**src/rtl/pc_fetch_reg.sv**
```systemverilog
// -----------------------------------------------------------------------------
// pc_fetch_reg
//   Program-counter register and IF/ID address latch for the P5 fetch stage.
//   Selects the next PC from the sequential incrementer or a branch/jump
//   redirect. A redirect that arrives while ID stalls is parked and applied
//   when the stall releases. Illegal fetch addresses raise a sticky fault.
//
// Ports
//   clk             in   rising-edge clock
//   reset           in   asynchronous, active-low reset
//   stall           in   hazard stall from ID; hold PC and IF/ID
//   seq_next        in   next sequential PC (PC+4) from the incrementer
//   redirect        in   branch taken / jump resolved in ID
//   redirect_target in   branch/jump destination
//   pc              out  current fetch address, to IM and the incrementer
//   if_pc           out  PC of the instruction held in IF/ID
//   if_valid        out  IF/ID holds a real instruction
//   pending         out  a redirect is parked waiting for stall release
//   addr_fault      out  sticky illegal-fetch-address flag
//   fetch_count     out  instructions accepted into IF/ID (wraps mod 2^32)
// -----------------------------------------------------------------------------
module pc_fetch_reg #(
  parameter logic [31:0] RESET_PC   = 32'h0000_3000,
  parameter logic [31:0] IM_BASE    = 32'h0000_3000,
  parameter logic [31:0] IM_LIMIT   = 32'h0000_6FFC,
  parameter bit          DELAY_SLOT = 1'b1
) (
  input  logic        clk,
  input  logic        reset,
  input  logic        stall,
  input  logic [31:0] seq_next,
  input  logic        redirect,
  input  logic [31:0] redirect_target,
  output logic [31:0] pc,
  output logic [31:0] if_pc,
  output logic        if_valid,
  output logic        pending,
  output logic        addr_fault,
  output logic [31:0] fetch_count
);

  typedef enum logic {
    RUN  = 1'b0,
    PEND = 1'b1
  } state_t;

  state_t      state_reg;
  logic [31:0] pc_reg;
  logic [31:0] if_pc_reg;
  logic        if_valid_reg;
  logic        addr_fault_reg;
  logic [31:0] fetch_count_reg;
  logic [31:0] pend_target_reg;

  // Word-aligned version of the live redirect target; the low two bits are
  // dropped before they ever reach pc or the pending-target register.
  logic [31:0] live_target;
  logic        misaligned;

  logic        advance;        // stall released: pc and IF/ID move this edge
  logic        take_redirect;  // the moving pc comes from a redirect
  logic [31:0] redir_pc;
  logic        seq_overflow;
  logic [31:0] pc_next;
  logic        out_of_range;
  logic        fault_next;
  logic        slot_valid;   // instruction entering IF/ID is real

  assign live_target = {redirect_target[31:2], 2'b00};
  assign misaligned  = redirect && (redirect_target[1:0] != 2'b00);

  assign advance       = !stall;
  assign take_redirect = redirect || (state_reg == PEND);
  // A live redirect on the release cycle is newer than the parked one.
  assign redir_pc      = redirect ? live_target : pend_target_reg;
  assign seq_overflow  = (seq_next > IM_LIMIT);

  always_comb begin
    pc_next = seq_next;
    if (take_redirect) begin
      pc_next = redir_pc;
    end else if (seq_overflow) begin
      // Running off the top of IM wraps back to the base of IM.
      pc_next = IM_BASE;
    end
  end

  assign out_of_range = (pc_next < IM_BASE) || (pc_next > IM_LIMIT);

  // A misaligned target is flagged whenever it is presented, including while
  // stalled (it is being captured as the pending target at that point).
  assign fault_next = misaligned ||
                      (advance && (out_of_range ||
                                   (!take_redirect && seq_overflow)));

  // With no delay slot, the instruction fetched alongside a redirect is
  // squashed rather than passed into IF/ID.
  assign slot_valid = !take_redirect || DELAY_SLOT;

  always_ff @(posedge clk or negedge reset) begin
    if (!reset) begin
      state_reg       <= RUN;
      pc_reg          <= RESET_PC;
      if_pc_reg       <= 32'h0;
      if_valid_reg    <= 1'b0;
      addr_fault_reg  <= 1'b0;
      fetch_count_reg <= 32'h0;
      pend_target_reg <= 32'h0;
    end else begin
      if (fault_next) begin
        addr_fault_reg <= 1'b1;
      end

      if (advance) begin
        pc_reg       <= pc_next;
        if_pc_reg    <= pc_reg;
        if_valid_reg <= slot_valid;
        if (slot_valid) begin
          fetch_count_reg <= fetch_count_reg + 32'd1;
        end
        state_reg <= RUN;
      end else if (redirect) begin
        // Latest redirect during a stall wins; earlier ones are overwritten.
        pend_target_reg <= live_target;
        state_reg       <= PEND;
      end
    end
  end

  assign pc          = pc_reg;
  assign if_pc       = if_pc_reg;
  assign if_valid    = if_valid_reg;
  assign pending     = (state_reg == PEND);
  assign addr_fault  = addr_fault_reg;
  assign fetch_count = fetch_count_reg;

endmodule

```
**config.mk**
```make
export PLATFORM = asap7
export DESIGN_NAME = pc_fetch_reg
export DESIGN_NICKNAME = d
export VERILOG_FILES = /design/src/rtl/pc_fetch_reg.sv
export SDC_FILE = /design/constraint.sdc
export NUM_CORES = 1
export LEC_CHECK = 0
export BUFFER_PORTS_ARGS = -buffer_cell BUFx2_ASAP7_75t_R
export CORE_MARGIN = 1.5
export CORE_UTILIZATION = 50
export CORNER = TC
export CTS_BUF_LIST = BUFx4_ASAP7_75t_R
export CTS_CLUSTER_SIZE = 40
export DETAILED_ROUTE_END_ITERATION = 10
export PLACE_DENSITY = 0.83
export SETUP_SLACK_MARGIN = 5.0
export SYNTH_ARGS = -nofsm -noshare
export SYNTH_HDL_FRONTEND = slang
export SYNTH_SLANG_ARGS = --single-unit
export TNS_END_PERCENT = 100
```
**constraint.sdc**
```tcl
# times in ps, capacitances in fF
create_clock -name clk -period 483 [get_ports clk]
set_input_delay 72.45 -clock clk [delete_from_list [all_inputs] [get_ports clk]]
set_output_delay 72.45 -clock clk [all_outputs]
set_load 1 [all_outputs]
```
==> flow_metrics.py, run 1 <==
metrics = {
    "power_and_ir_drop": {
        "internal_power_w": 0.000501,
        "p_per_area_nw_per_um2": 6390,
        "p_sw_w": 0.000259,
        "combPwrFrac_pct": 27.1,
        "power.leakage_nw": 73.6,
        "ir_worst_vdd_uv": 1970,
        "p_sw_share_pct": 34.1,
        "seqPwrFrac_pct": 46.9,
        "p_clk_share_pct": 26.0,
    },
    "sta": {
        "rsz0062_at_grt": "false",
        "fin_tns_setup_ps": 0,
        "setup_viol": 0,
        "max_slew_margin_pct": 28.1,
        "fin_crit_sh_pct": 92.1,
        "drv_slew": 0,
        "fin_ws_ps": 38.2,
        "tightest_slew_ps": 230,
        "fmax_mhz": 2250,
        "min_period_ps": 445,
        "skew_ps": 5.34,
        "hold_viol": 0,
    },
    "worst_setup_path": {
        "slowest_delay_ps": 75,
        "startpoint_type": "flip-flop",
        "crit_arrival_ps": 501,
        "crit_chain": "OR5x1 > OR4x1 > OR3x1 > OR2x2 > OR3x1 > OR4x1 > OR4x1 > XNOR2x2",
        "crit_slowest_cell": "DFFASRHQNx1",
        "endpoint_kind": "flip-flop",
        "crit_top_cell": "OR4x1",
        "rr_worst_depth": 8,
        "critPathLaunch": "fetch_count[0]",
        "cp.required_ps": 539,
        "cp_max_fo": 5,
        "r2r-start": "fetch_count[0]",
        "timing_worst_setup_path_type": "reg -> reg",
        "cp.depth": 8,
        "critical-path-top-delay-family": "simple AND/OR/NAND/NOR gates",
        "cp_num_buf_inv": 0,
    },
    "yosys": {
        "syn_area_um2": 97.1,
        "yosys_warnings": 1,
        "synth_top_area_cell": "DFFASRHQNx1",
        "synth.avg_cell_area_um2": 0.143,
        "yosysSeqAreaShare_pct": 51.1,
        "ys_seq_elements": 131,
        "syn-instance-count": 679,
        "synth_area_leaders": "DFFASRHQNx1, OA21x2, INVx1",
        "yosysTopAreaCellShare_pct": 51.1,
        "ys_types": 32,
    },
    "placement": {
        "gp_congestion": 0.551,
        "place_hpwl_mm": 1.59,
        "numPortBuffers": 166,
        "dp_cells": 1051,
        "pre_cts_ws_ps": 19.9,
    },
    "routing": {
        "drtIter0Drc": 174,
        "ant_nets": 0,
        "wl_per_cell_um": 1.91,
        "wirelength_mm": 2.07,
        "firstDrtPassIters": 4,
        "vias_per_cell": 6.44,
        "route.vias.total": 6972,
        "drc": 0,
    },
    "clocking": {
        "cts_resized": 0,
        "ctsHtreeMaxLevel": 4,
        "cts_buffer_depth": 2,
        "cts_tree": "done",
        "postCtsSetupBuffers": 0,
        "cts.sinks": 131,
        "cts_hold_buf": 0,
        "cts_root_buffer": "BUFx4",
        "tritoncts.num_buffers": 17,
        "clk_pin_slew_ps": 24,
        "clk_latency_ps": 75,
    },
    "global_route": {
        "grt_pass1_wl_mm": 3.23,
        "grt-busiest-layer": "M2",
        "grt_use_m4_pct": 3.27,
        "grt_usage_pct": 8.74,
        "grt_remaining_overflow": 0,
        "grt_start_max_net_pins": 73,
        "m2_usage_pct": 20.2,
        "grt_pass1_vias": 6386,
        "use_m3_pct": 16.6,
    },
    "layout": {
        "num-fill-cells": 1035,
        "insertedDiodeCount": 0,
        "mostFrequentLayoutCell": "BUFx2",
        "fin_cells": 1083,
        "finish.utilization_pct": 62.3,
        "seq_area_um2": 49.7,
        "syn_to_final_growth_pct": 22.6,
        "final_cell_mix": "BUFx2, INVx1, DFFASRHQNx1, TIEHIx1, OA21x2",
        "finalNetCount": 1036,
        "drive_above_1_share_pct": 33.8,
        "multiInputGateArea_um2": 39.1,
    },
    "die": {
        "core-area_um2": 191,
        "die_x_um": 16.9,
        "die_h_um": 16.9,
        "pin_count": 167,
        "die_area_um2": 287,
        "initial_core_util_pct": 50.8,
        "std_cell_rows": 51,
    },
    "worst_hold_path": {
        "hold_class": "in -> async",
    },
    "run": {
        "drv_cap": 0,
    },
    "status": {
        "outcome": "finished, final reports clean",
    },
}
==> power groups by stage <==
stage | clock [W] | sequential, W | combinational [W]
floorplan | 0 | 0.000360 | 0.000138
global placement | 0 | 0.000363 | 0.000206
detailed placement | 0 | 0.000364 | 0.000208
CTS | 0.000201 | 0.000357 | 0.000208
global route | 0.000211 | 0.000360 | 0.000219
finish | 0.000198 | 0.000357 | 0.000206
==> cell usage after synthesis <==
library cell and count:
AND4x1 5, OR5x1 9, OAI21x1 12, BUFx2 34, AOI221x1 2, AO22x1 1
AND3x1 6, DFFASRHQNx1 131, XNOR2x2 20, XOR2x2 1, AND5x1 1, AOI21x1 20
NOR3x1 4, OA33x2 1, AO32x1 2, AO221x1 2, OR3x1 36, OR2x2 8
NOR2x1 32, NAND2x1 57, XNOR2x1 1, OA21x2 60, OA31x2 2, AO21x1 42
OAI22x1 1, OR4x1 20, TIEHIx1 1, AOI211x1 1, OA211x2 15, INVx1 133
OA22x2 2, AND2x2 17
==> layout make-up <==
class / count / area share, %
Clock buffer: 17 / 1.46
Clock inverter: 15 / 0.943
Inverter: 133 / 4.89
Multi-Input combinational cell: 380 / 32.8
Sequential cell: 131 / 41.7
Tap cell: 102 / 2.50
Tie cell: 131 / 4.81
Timing Repair Buffer: 174 / 10.8
==> routing by layer <==
layer  up-vias  part of all wire, %  wire (µm)
M7           -                    0          0
M6           0                    0          0
M5           0                  4.9        101
M4         104                   12        255
M3         483                   47        964
M2        3733                   36        746
M1        2652                    -          -
==> per-stage QoR <==
| step | cell area [µm²] | hold WS (ps) | power, W |
|---|---|---|---|
| 2_1_floorplan | 103 | 45.8 | 0.000498 |
| 3_3_place_gp | 116 | 55.2 | 0.000569 |
| 3_5_place_dp | 116 | 56.7 | 0.000572 |
| 4_1_cts | 119 | 14.3 | 0.000766 |
| 5_1_grt | 119 | 10.9 | 0.000789 |
| 6_report | 119 | 10.4 | 0.000760 |
==> cell families after synthesis <==
| logic type | count (synthesis) | synth area share, % |
|---|---|---|
| other | 1 | 0.0451 |
| DFF | 131 | 51.1 |
| buffers and inverters | 167 | 8.54 |
| AOI/OAI and AO/OA | 163 | 18.1 |
| xor gates and xnor gates | 22 | 3.65 |
| and+or+nand+nor | 195 | 18.5 |
==> path summary, 6_finish.rpt <==
kind                                        to  slack, ps
hold / removal             pend_target_reg[25]         10
hold reg to reg                       if_valid         56
setup / recovery               fetch_count[30]         38
max in group asynchronous               pc[26]        313
setup reg to reg               fetch_count[30]         38
min in group clk           pend_target_reg[29]         17
Note: power is estimated with default switching activity, not from simulation.
==> inputs of run 2 (changes only) <==
--- a/config.mk
+++ b/config.mk
@@ -7,12 +7,12 @@
 export LEC_CHECK = 0
 export BUFFER_PORTS_ARGS = -buffer_cell BUFx2_ASAP7_75t_R
 export CORE_MARGIN = 1.5
-export CORE_UTILIZATION = 50
+export CORE_UTILIZATION = 48
 export CORNER = TC
 export CTS_BUF_LIST = BUFx4_ASAP7_75t_R
 export CTS_CLUSTER_SIZE = 40
 export DETAILED_ROUTE_END_ITERATION = 10
-export PLACE_DENSITY = 0.83
+export PLACE_DENSITY = 0.81
 export SETUP_SLACK_MARGIN = 5.0
 export SYNTH_ARGS = -nofsm -noshare
 export SYNTH_HDL_FRONTEND = slang
==> run 2 against run 1 <==
- sequential cell count is the same
- combinational power barely moved
- sequential power barely moved
- critical path type unchanged
- largest power group unchanged
==> flow_metrics.py, run 2 (synthesized netlist as in run 1, its figures left out) <==
metrics = {
    "die": {
        "die_h_um": 17.2,
        "pin_count": 167,
        "core-area_um2": 199,
        "std_cell_rows": 52,
        "initial_core_util_pct": 48.7,
        "die_x_um": 17.2,
        "die_area_um2": 297,
    },
    "sta": {
        "max_slew_margin_pct": 23.9,
        "fin_crit_sh_pct": 91.9,
        "rsz0062_at_grt": "false",
        "fin_ws_ps": 39.2,
        "fin_tns_setup_ps": 0,
        "drv_slew": 0,
        "tightest_slew_ps": 243,
        "skew_ps": 4.96,
        "hold_viol": 0,
        "fmax_mhz": 2250,
        "setup_viol": 0,
        "min_period_ps": 444,
    },
    "power_and_ir_drop": {
        "power.leakage_nw": 73.6,
        "ir_worst_vdd_uv": 2180,
        "p_per_area_nw_per_um2": 6380,
    },
    "routing": {
        "wl_m2_um": 802,
        "wl_per_cell_um": 1.91,
        "wl_m4_um": 223,
        "wirelength_mm": 2.07,
        "drtIter0Drc": 191,
        "firstDrtPassIters": 3,
        "ant_nets": 0,
        "drc": 0,
        "wl_m3_um": 933,
        "vias_per_cell": 6.41,
        "route.vias.total": 6944,
    },
    "layout": {
        "num-fill-cells": 1114,
        "finalNetCount": 1034,
        "insertedDiodeCount": 0,
        "fin_area_um2": 119,
        "drive_above_1_share_pct": 33.7,
        "final_cell_mix": "BUFx2, INVx1, DFFASRHQNx1, TIEHIx1, OA21x2",
        "mostFrequentLayoutCell": "BUFx2",
        "syn_to_final_growth_pct": 22.6,
    },
    "clocking": {
        "cts_hold_buf": 0,
        "clk_pin_slew_ps": 23,
        "cts_root_buffer": "BUFx4",
        "tritoncts.num_buffers": 17,
        "cts.sinks": 131,
        "postCtsSetupBuffers": 0,
        "ctsHtreeMaxLevel": 4,
        "cts_tree": "done",
        "clk_latency_ps": 74,
        "cts_resized": 0,
        "cts_buffer_depth": 2,
    },
    "worst_setup_path": {
        "startpoint_type": "flip-flop",
        "r2r_setup_slack_ps": 39,
        "endpoint_kind": "flip-flop",
        "crit_arrival_ps": 500,
        "timing_worst_setup_path_type": "reg -> reg",
        "cp_max_fo": 5,
        "cp.required_ps": 539,
    },
    "global_route": {
        "grt_pass1_wl_mm": 3.27,
        "grt_remaining_overflow": 0,
        "grt_pass1_vias": 6290,
        "grt_start_max_net_pins": 114,
        "grt_usage_pct": 8.44,
    },
    "placement": {
        "gp_congestion": 0.537,
        "postPlaceCellArea_um2": 116,
        "numPortBuffers": 166,
        "place_hpwl_mm": 1.57,
        "pre_cts_ws_ps": 17.3,
    },
    "status": {
        "outcome": "finished, final reports clean",
    },
    "worst_hold_path": {
        "hold_class": "in -> async",
    },
    "run": {
        "drv_cap": 0,
    },
}
[run 2: cell types whose count changed in the layout (fill, tap and decap cells not counted)]
| cell | change |
|---|---|
| INVx3 | -1 |
| INVx4 | -3 |
| BUFx6f | -1 |
| INVx5 | -1 |
| BUFx4 | +3 |
| BUFx3 | -3 |
| INVx2 | +2 |
| BUFx10 | +2 |
[run 2: where the power goes]
| group | internal, W | switching (W) | total (W) |
|---|---|---|---|
| clock | 0.0000815 | 0.000116 | 0.000197 |
| sequential | 0.000321 | 0.0000357 | 0.000356 |
| combinational | 0.000106 | 0.000101 | 0.000206 |
| total | 0.000508 | 0.000252 | 0.000760 |
[run 2: final cells by class]
| cell class | instances | area [µm²] | share of cell area [%] |
|---|---|---|---|
| multi-input cells | 380 | 39.1 | 32.8 |
| repair buffers | 172 | 12.9 | 10.8 |
| clock inverters | 12 | 0.802 | 0.673 |
| well taps | 104 | 3.03 | 2.55 |
| flip-flops and latches | 131 | 49.7 | 41.7 |
| inverters | 133 | 5.82 | 4.89 |
| tie cells | 131 | 5.73 | 4.81 |
| clock buffers | 20 | 2.04 | 1.71 |
[run 2: critical path: stages, from the launching register on]
cell	delay, ps
DFFASRHQNx1	73
OR5x1	53
OR4x1	52
OR3x1	43
OR2x2	33
OR3x1	42
OR4x1	55
OR4x1	44
XNOR2x2	30
[run 2: worst paths after layout]
kind / start / to / cells after the start
setup / recovery: fetch_count[0] / fetch_count[30] / 8
hold / removal: reset / pend_target_reg[25] / 1
hold reg to reg: if_valid / if_valid / 1
min in group clk: redirect_target[7] / pend_target_reg[7] / 2
setup reg to reg: fetch_count[0] / fetch_count[30] / 8
max in group asynchronous: reset / fetch_count[6] / 2
[run 2: metrics by stage]
| step | utilization [%] | std cells | power (W) | hold WS [ps] |
|---|---|---|---|---|
| after global placement | 58.3 | 1051 | 0.000568 | 55.8 |
| after floorplan | - | 809 | 0.000498 | 45.8 |
| after global routing | 59.7 | 1083 | 0.000788 | 11.1 |
| final | 59.7 | 1083 | 0.000760 | 10.7 |
| after detailed placement | 58.3 | 1051 | 0.000571 | 55.8 |
| after CTS | 59.7 | 1083 | 0.000765 | 13.8 |
[run 2: layer usage]
layer | track usage [%] | up-vias | share of wire (%)
M2 | 20.2 | 3733 | 39
M1 | - | 2647 | -
M3 | 15.3 | 445 | 45
M5 | 3.39 | 0 | 5.3
M4 | 2.85 | 119 | 11
M7 | 0 | - | 0
M6 | 0 | 0 | 0
==> inputs of run 3 (changes only) <==
--- a/config.mk
+++ b/config.mk
@@ -5,6 +5,7 @@
 export SDC_FILE = /design/constraint.sdc
 export NUM_CORES = 1
 export LEC_CHECK = 0
+export ABC_AREA = 1
 export BUFFER_PORTS_ARGS = -buffer_cell BUFx2_ASAP7_75t_R
 export CORE_MARGIN = 1.5
 export CORE_UTILIZATION = 48
@@ -13,6 +14,7 @@
 export CTS_CLUSTER_SIZE = 40
 export DETAILED_ROUTE_END_ITERATION = 10
 export PLACE_DENSITY = 0.81
+export REMOVE_ABC_BUFFERS = 1
 export SETUP_SLACK_MARGIN = 5.0
 export SYNTH_ARGS = -nofsm -noshare
 export SYNTH_HDL_FRONTEND = slang
==> run 3 against run 2 <==
- core utilization down 0.37 points
- global-route usage down 0.098 points
- clock skew up 0.23 ps
- register-to-register slack better by 66 ps
- die area up 2.8%
- worst setup slack better by 66 ps
- largest power group unchanged
- sequential share of layout area down 1.1 points
- clock power about the same
- sequential cell count unchanged
- design area up 2.8%
- worst hold slack better by 8.7 ps
- critical path type unchanged
==> flow_metrics.py, run 3 <==
metrics = {
    "worst_hold_path": {
        "hold_depth": 2,
        "hold_start": "redirect_target[24]",
        "hold_path_end": "pend_target_reg[24]",
        "hold_class": "in -> reg",
    },
    "yosys": {
        "syn_area_um2": 100,
        "yosysSeqAreaShare_pct": 49.5,
        "synth_area_leaders": "DFFASRHQNx1, NOR2x1, AO21x1",
        "synthArstFlopShare_pct": 100,
        "syn-instance-count": 727,
        "synth_common_cells": "DFFASRHQNx1, INVx1, NOR2x1",
        "ys_seq_elements": 131,
        "yosysMostFrequentCell": "DFFASRHQNx1",
        "ys_types": 32,
        "yosysTopAreaCellShare_pct": 49.5,
        "synth.avg_cell_area_um2": 0.138,
        "synth-main-ff-cell": "DFFASRHQNx1",
        "yosys_warnings": 1,
        "synth_top_area_cell": "DFFASRHQNx1",
    },
    "sta": {
        "skew_ps": 5.20,
        "min_period_ps": 377,
        "drv_slew": 0,
        "tightest_slew_ps": 232,
        "fin_crit_sh_pct": 78.1,
        "fmax_mhz": 2650,
        "max_slew_margin_pct": 27.4,
        "fin_tns_setup_ps": 0,
        "setup_viol": 0,
        "whs_ps": 19.4,
        "hold_viol": 0,
        "rsz0062_at_grt": "false",
    },
    "layout": {
        "mostFrequentLayoutCell": "BUFx2",
        "num-fill-cells": 1140,
        "final_cell_mix": "BUFx2, DFFASRHQNx1, TIEHIx1, INVx1, NOR2x1",
        "insertedDiodeCount": 0,
        "finalNetCount": 1086,
        "drive_above_1_share_pct": 28.3,
        "syn_to_final_growth_pct": 21.9,
    },
    "clocking": {
        "cts_resized": 0,
        "cts_buffer_depth": 2,
        "cts_tree": "done",
        "clk_pin_slew_ps": 21,
        "tritoncts.num_buffers": 17,
        "cts_root_buffer": "BUFx4",
        "cts_hold_buf": 0,
        "cts.sinks": 131,
        "postCtsSetupBuffers": 0,
        "clk_latency_ps": 74,
        "ctsHtreeMaxLevel": 4,
    },
    "worst_setup_path": {
        "cp_max_fo": 19,
        "r2r-start": "pending",
        "endpoint_kind": "flip-flop",
        "cp.required_ps": 534,
        "crit_slowest_cell": "DFFASRHQNx1",
        "startpoint_type": "flip-flop",
        "reg2reg_to": "addr_fault",
        "r2r_setup_slack_ps": 106,
        "crit_chain": "INVx4 > NOR2x2 > INVx1 > OA211x2 > AOI21x1 > NAND2x1 > NOR2x1 > NAND2x1 > OAI21x1 > AOI21x1 > OAI21x1",
        "timing_worst_setup_path_type": "reg -> reg",
        "crit_arrival_ps": 428,
        "rr_worst_depth": 11,
        "slowest_delay_ps": 74,
    },
    "power_and_ir_drop": {
        "power_w": 0.000734,
        "combPwrFrac_pct": 28.1,
        "seqPwrFrac_pct": 44.6,
        "internal_power_w": 0.000477,
        "p_sw_w": 0.000257,
        "power.leakage_nw": 79.9,
        "p_sw_share_pct": 35.0,
        "p_per_area_nw_per_um2": 5990,
        "p_clk_share_pct": 27.3,
        "ir_worst_vdd_uv": 1880,
    },
    "routing": {
        "ant_nets": 0,
        "wl_m4_um": 244,
        "firstDrtPassIters": 4,
        "wl_m2_um": 754,
        "vias_per_cell": 6.19,
        "route.vias.total": 7029,
        "wl_m3_um": 980,
        "wl_per_cell_um": 1.84,
        "wirelength_mm": 2.09,
        "drtIter0Drc": 161,
        "drc": 0,
    },
    "global_route": {
        "grt_pass1_vias": 6507,
        "grt_start_max_net_pins": 66,
        "grt_pass1_wl_mm": 3.28,
        "grt_usage_pct": 8.34,
        "grt_remaining_overflow": 0,
    },
    "die": {
        "die_x_um": 17.5,
        "initial_core_util_pct": 48.7,
        "core-area_um2": 206,
        "pin_count": 167,
        "std_cell_rows": 53,
        "die_h_um": 17.5,
        "die_area_um2": 305,
    },
    "placement": {
        "place_hpwl_mm": 1.60,
        "numPortBuffers": 166,
        "gp_congestion": 0.568,
    },
    "run": {
        "drv_cap": 0,
    },
    "status": {
        "outcome": "finished, final reports clean",
    },
}
-- run 3: power groups by stage --
stage	sequential, W	combinational [W]	clock, W
3_3_place_gp	0.000334	0.000206	0
4_1_cts	0.000328	0.000208	0.000203
6_report	0.000327	0.000206	0.000200
3_5_place_dp	0.000335	0.000207	0
2_1_floorplan	0.000331	0.000135	0
5_1_grt	0.000330	0.000218	0.000213
-- run 3: how the worst max path moves through the flow --
stage | start | depth (start not counted) | endpoint | slack [ps]
after global placement | redirect | 11 | addr_fault | 82
final | pending | 11 | addr_fault | 106
after CTS | pending | 11 | addr_fault | 106
after floorplan | stall | 7 | fetch_count[29] | 110
after detailed placement | redirect | 11 | addr_fault | 77
after global routing | pending | 11 | addr_fault | 88
-- run 3: logic make-up after synthesis --
logic type      count (synthesis)  synth area share (%)
simple gates                  231                  22.2
compound gates                176                  16.7
buf+inv                       170                  8.67
flops                         131                  49.5
xor+xnor                       18                  2.90
other cells                     1                0.0436
-- run 3: layout make-up --
cell class,count,area [µm²],share of cell area (%)
Clock buffer,20,2.04,1.67
Clock inverter,11,0.802,0.655
Inverter,140,6.37,5.20
Multi-Input combinational cell,425,42.0,34.3
Sequential cell,131,49.7,40.6
Tap cell,106,3.09,2.52
Tie cell,131,5.73,4.68
Timing Repair Buffer,172,12.7,10.4
-- run 3: worst max-delay path, delay by kind of cell (launching register included) --
kind            cells  cell delay, ps
compound gates      5             123
buf+inv             2              80
simple gates        4              76
flops               1              74
-- run 3: per-layer routing --
metal  track usage [%]  share of wire, %  vias to the layer above
M6                   0                 0                        0
M5                3.06               5.4                        2
M3                16.2                47                      440
M4                3.62                12                      105
M2                18.2                36                     3782
M7                   0                 0                        -
M1                   -                 -                     2700
-- run 3: stage by stage --
stage	worst slack, ps	std cells	util [%]	cell area [µm²]
after floorplan	110	827	-	104
after global placement	81.7	1105	58.0	120
after detailed placement	77.1	1105	58.0	120
after CTS	106	1136	59.3	122
after global routing	87.7	1136	59.3	122
final	106	1136	59.3	122
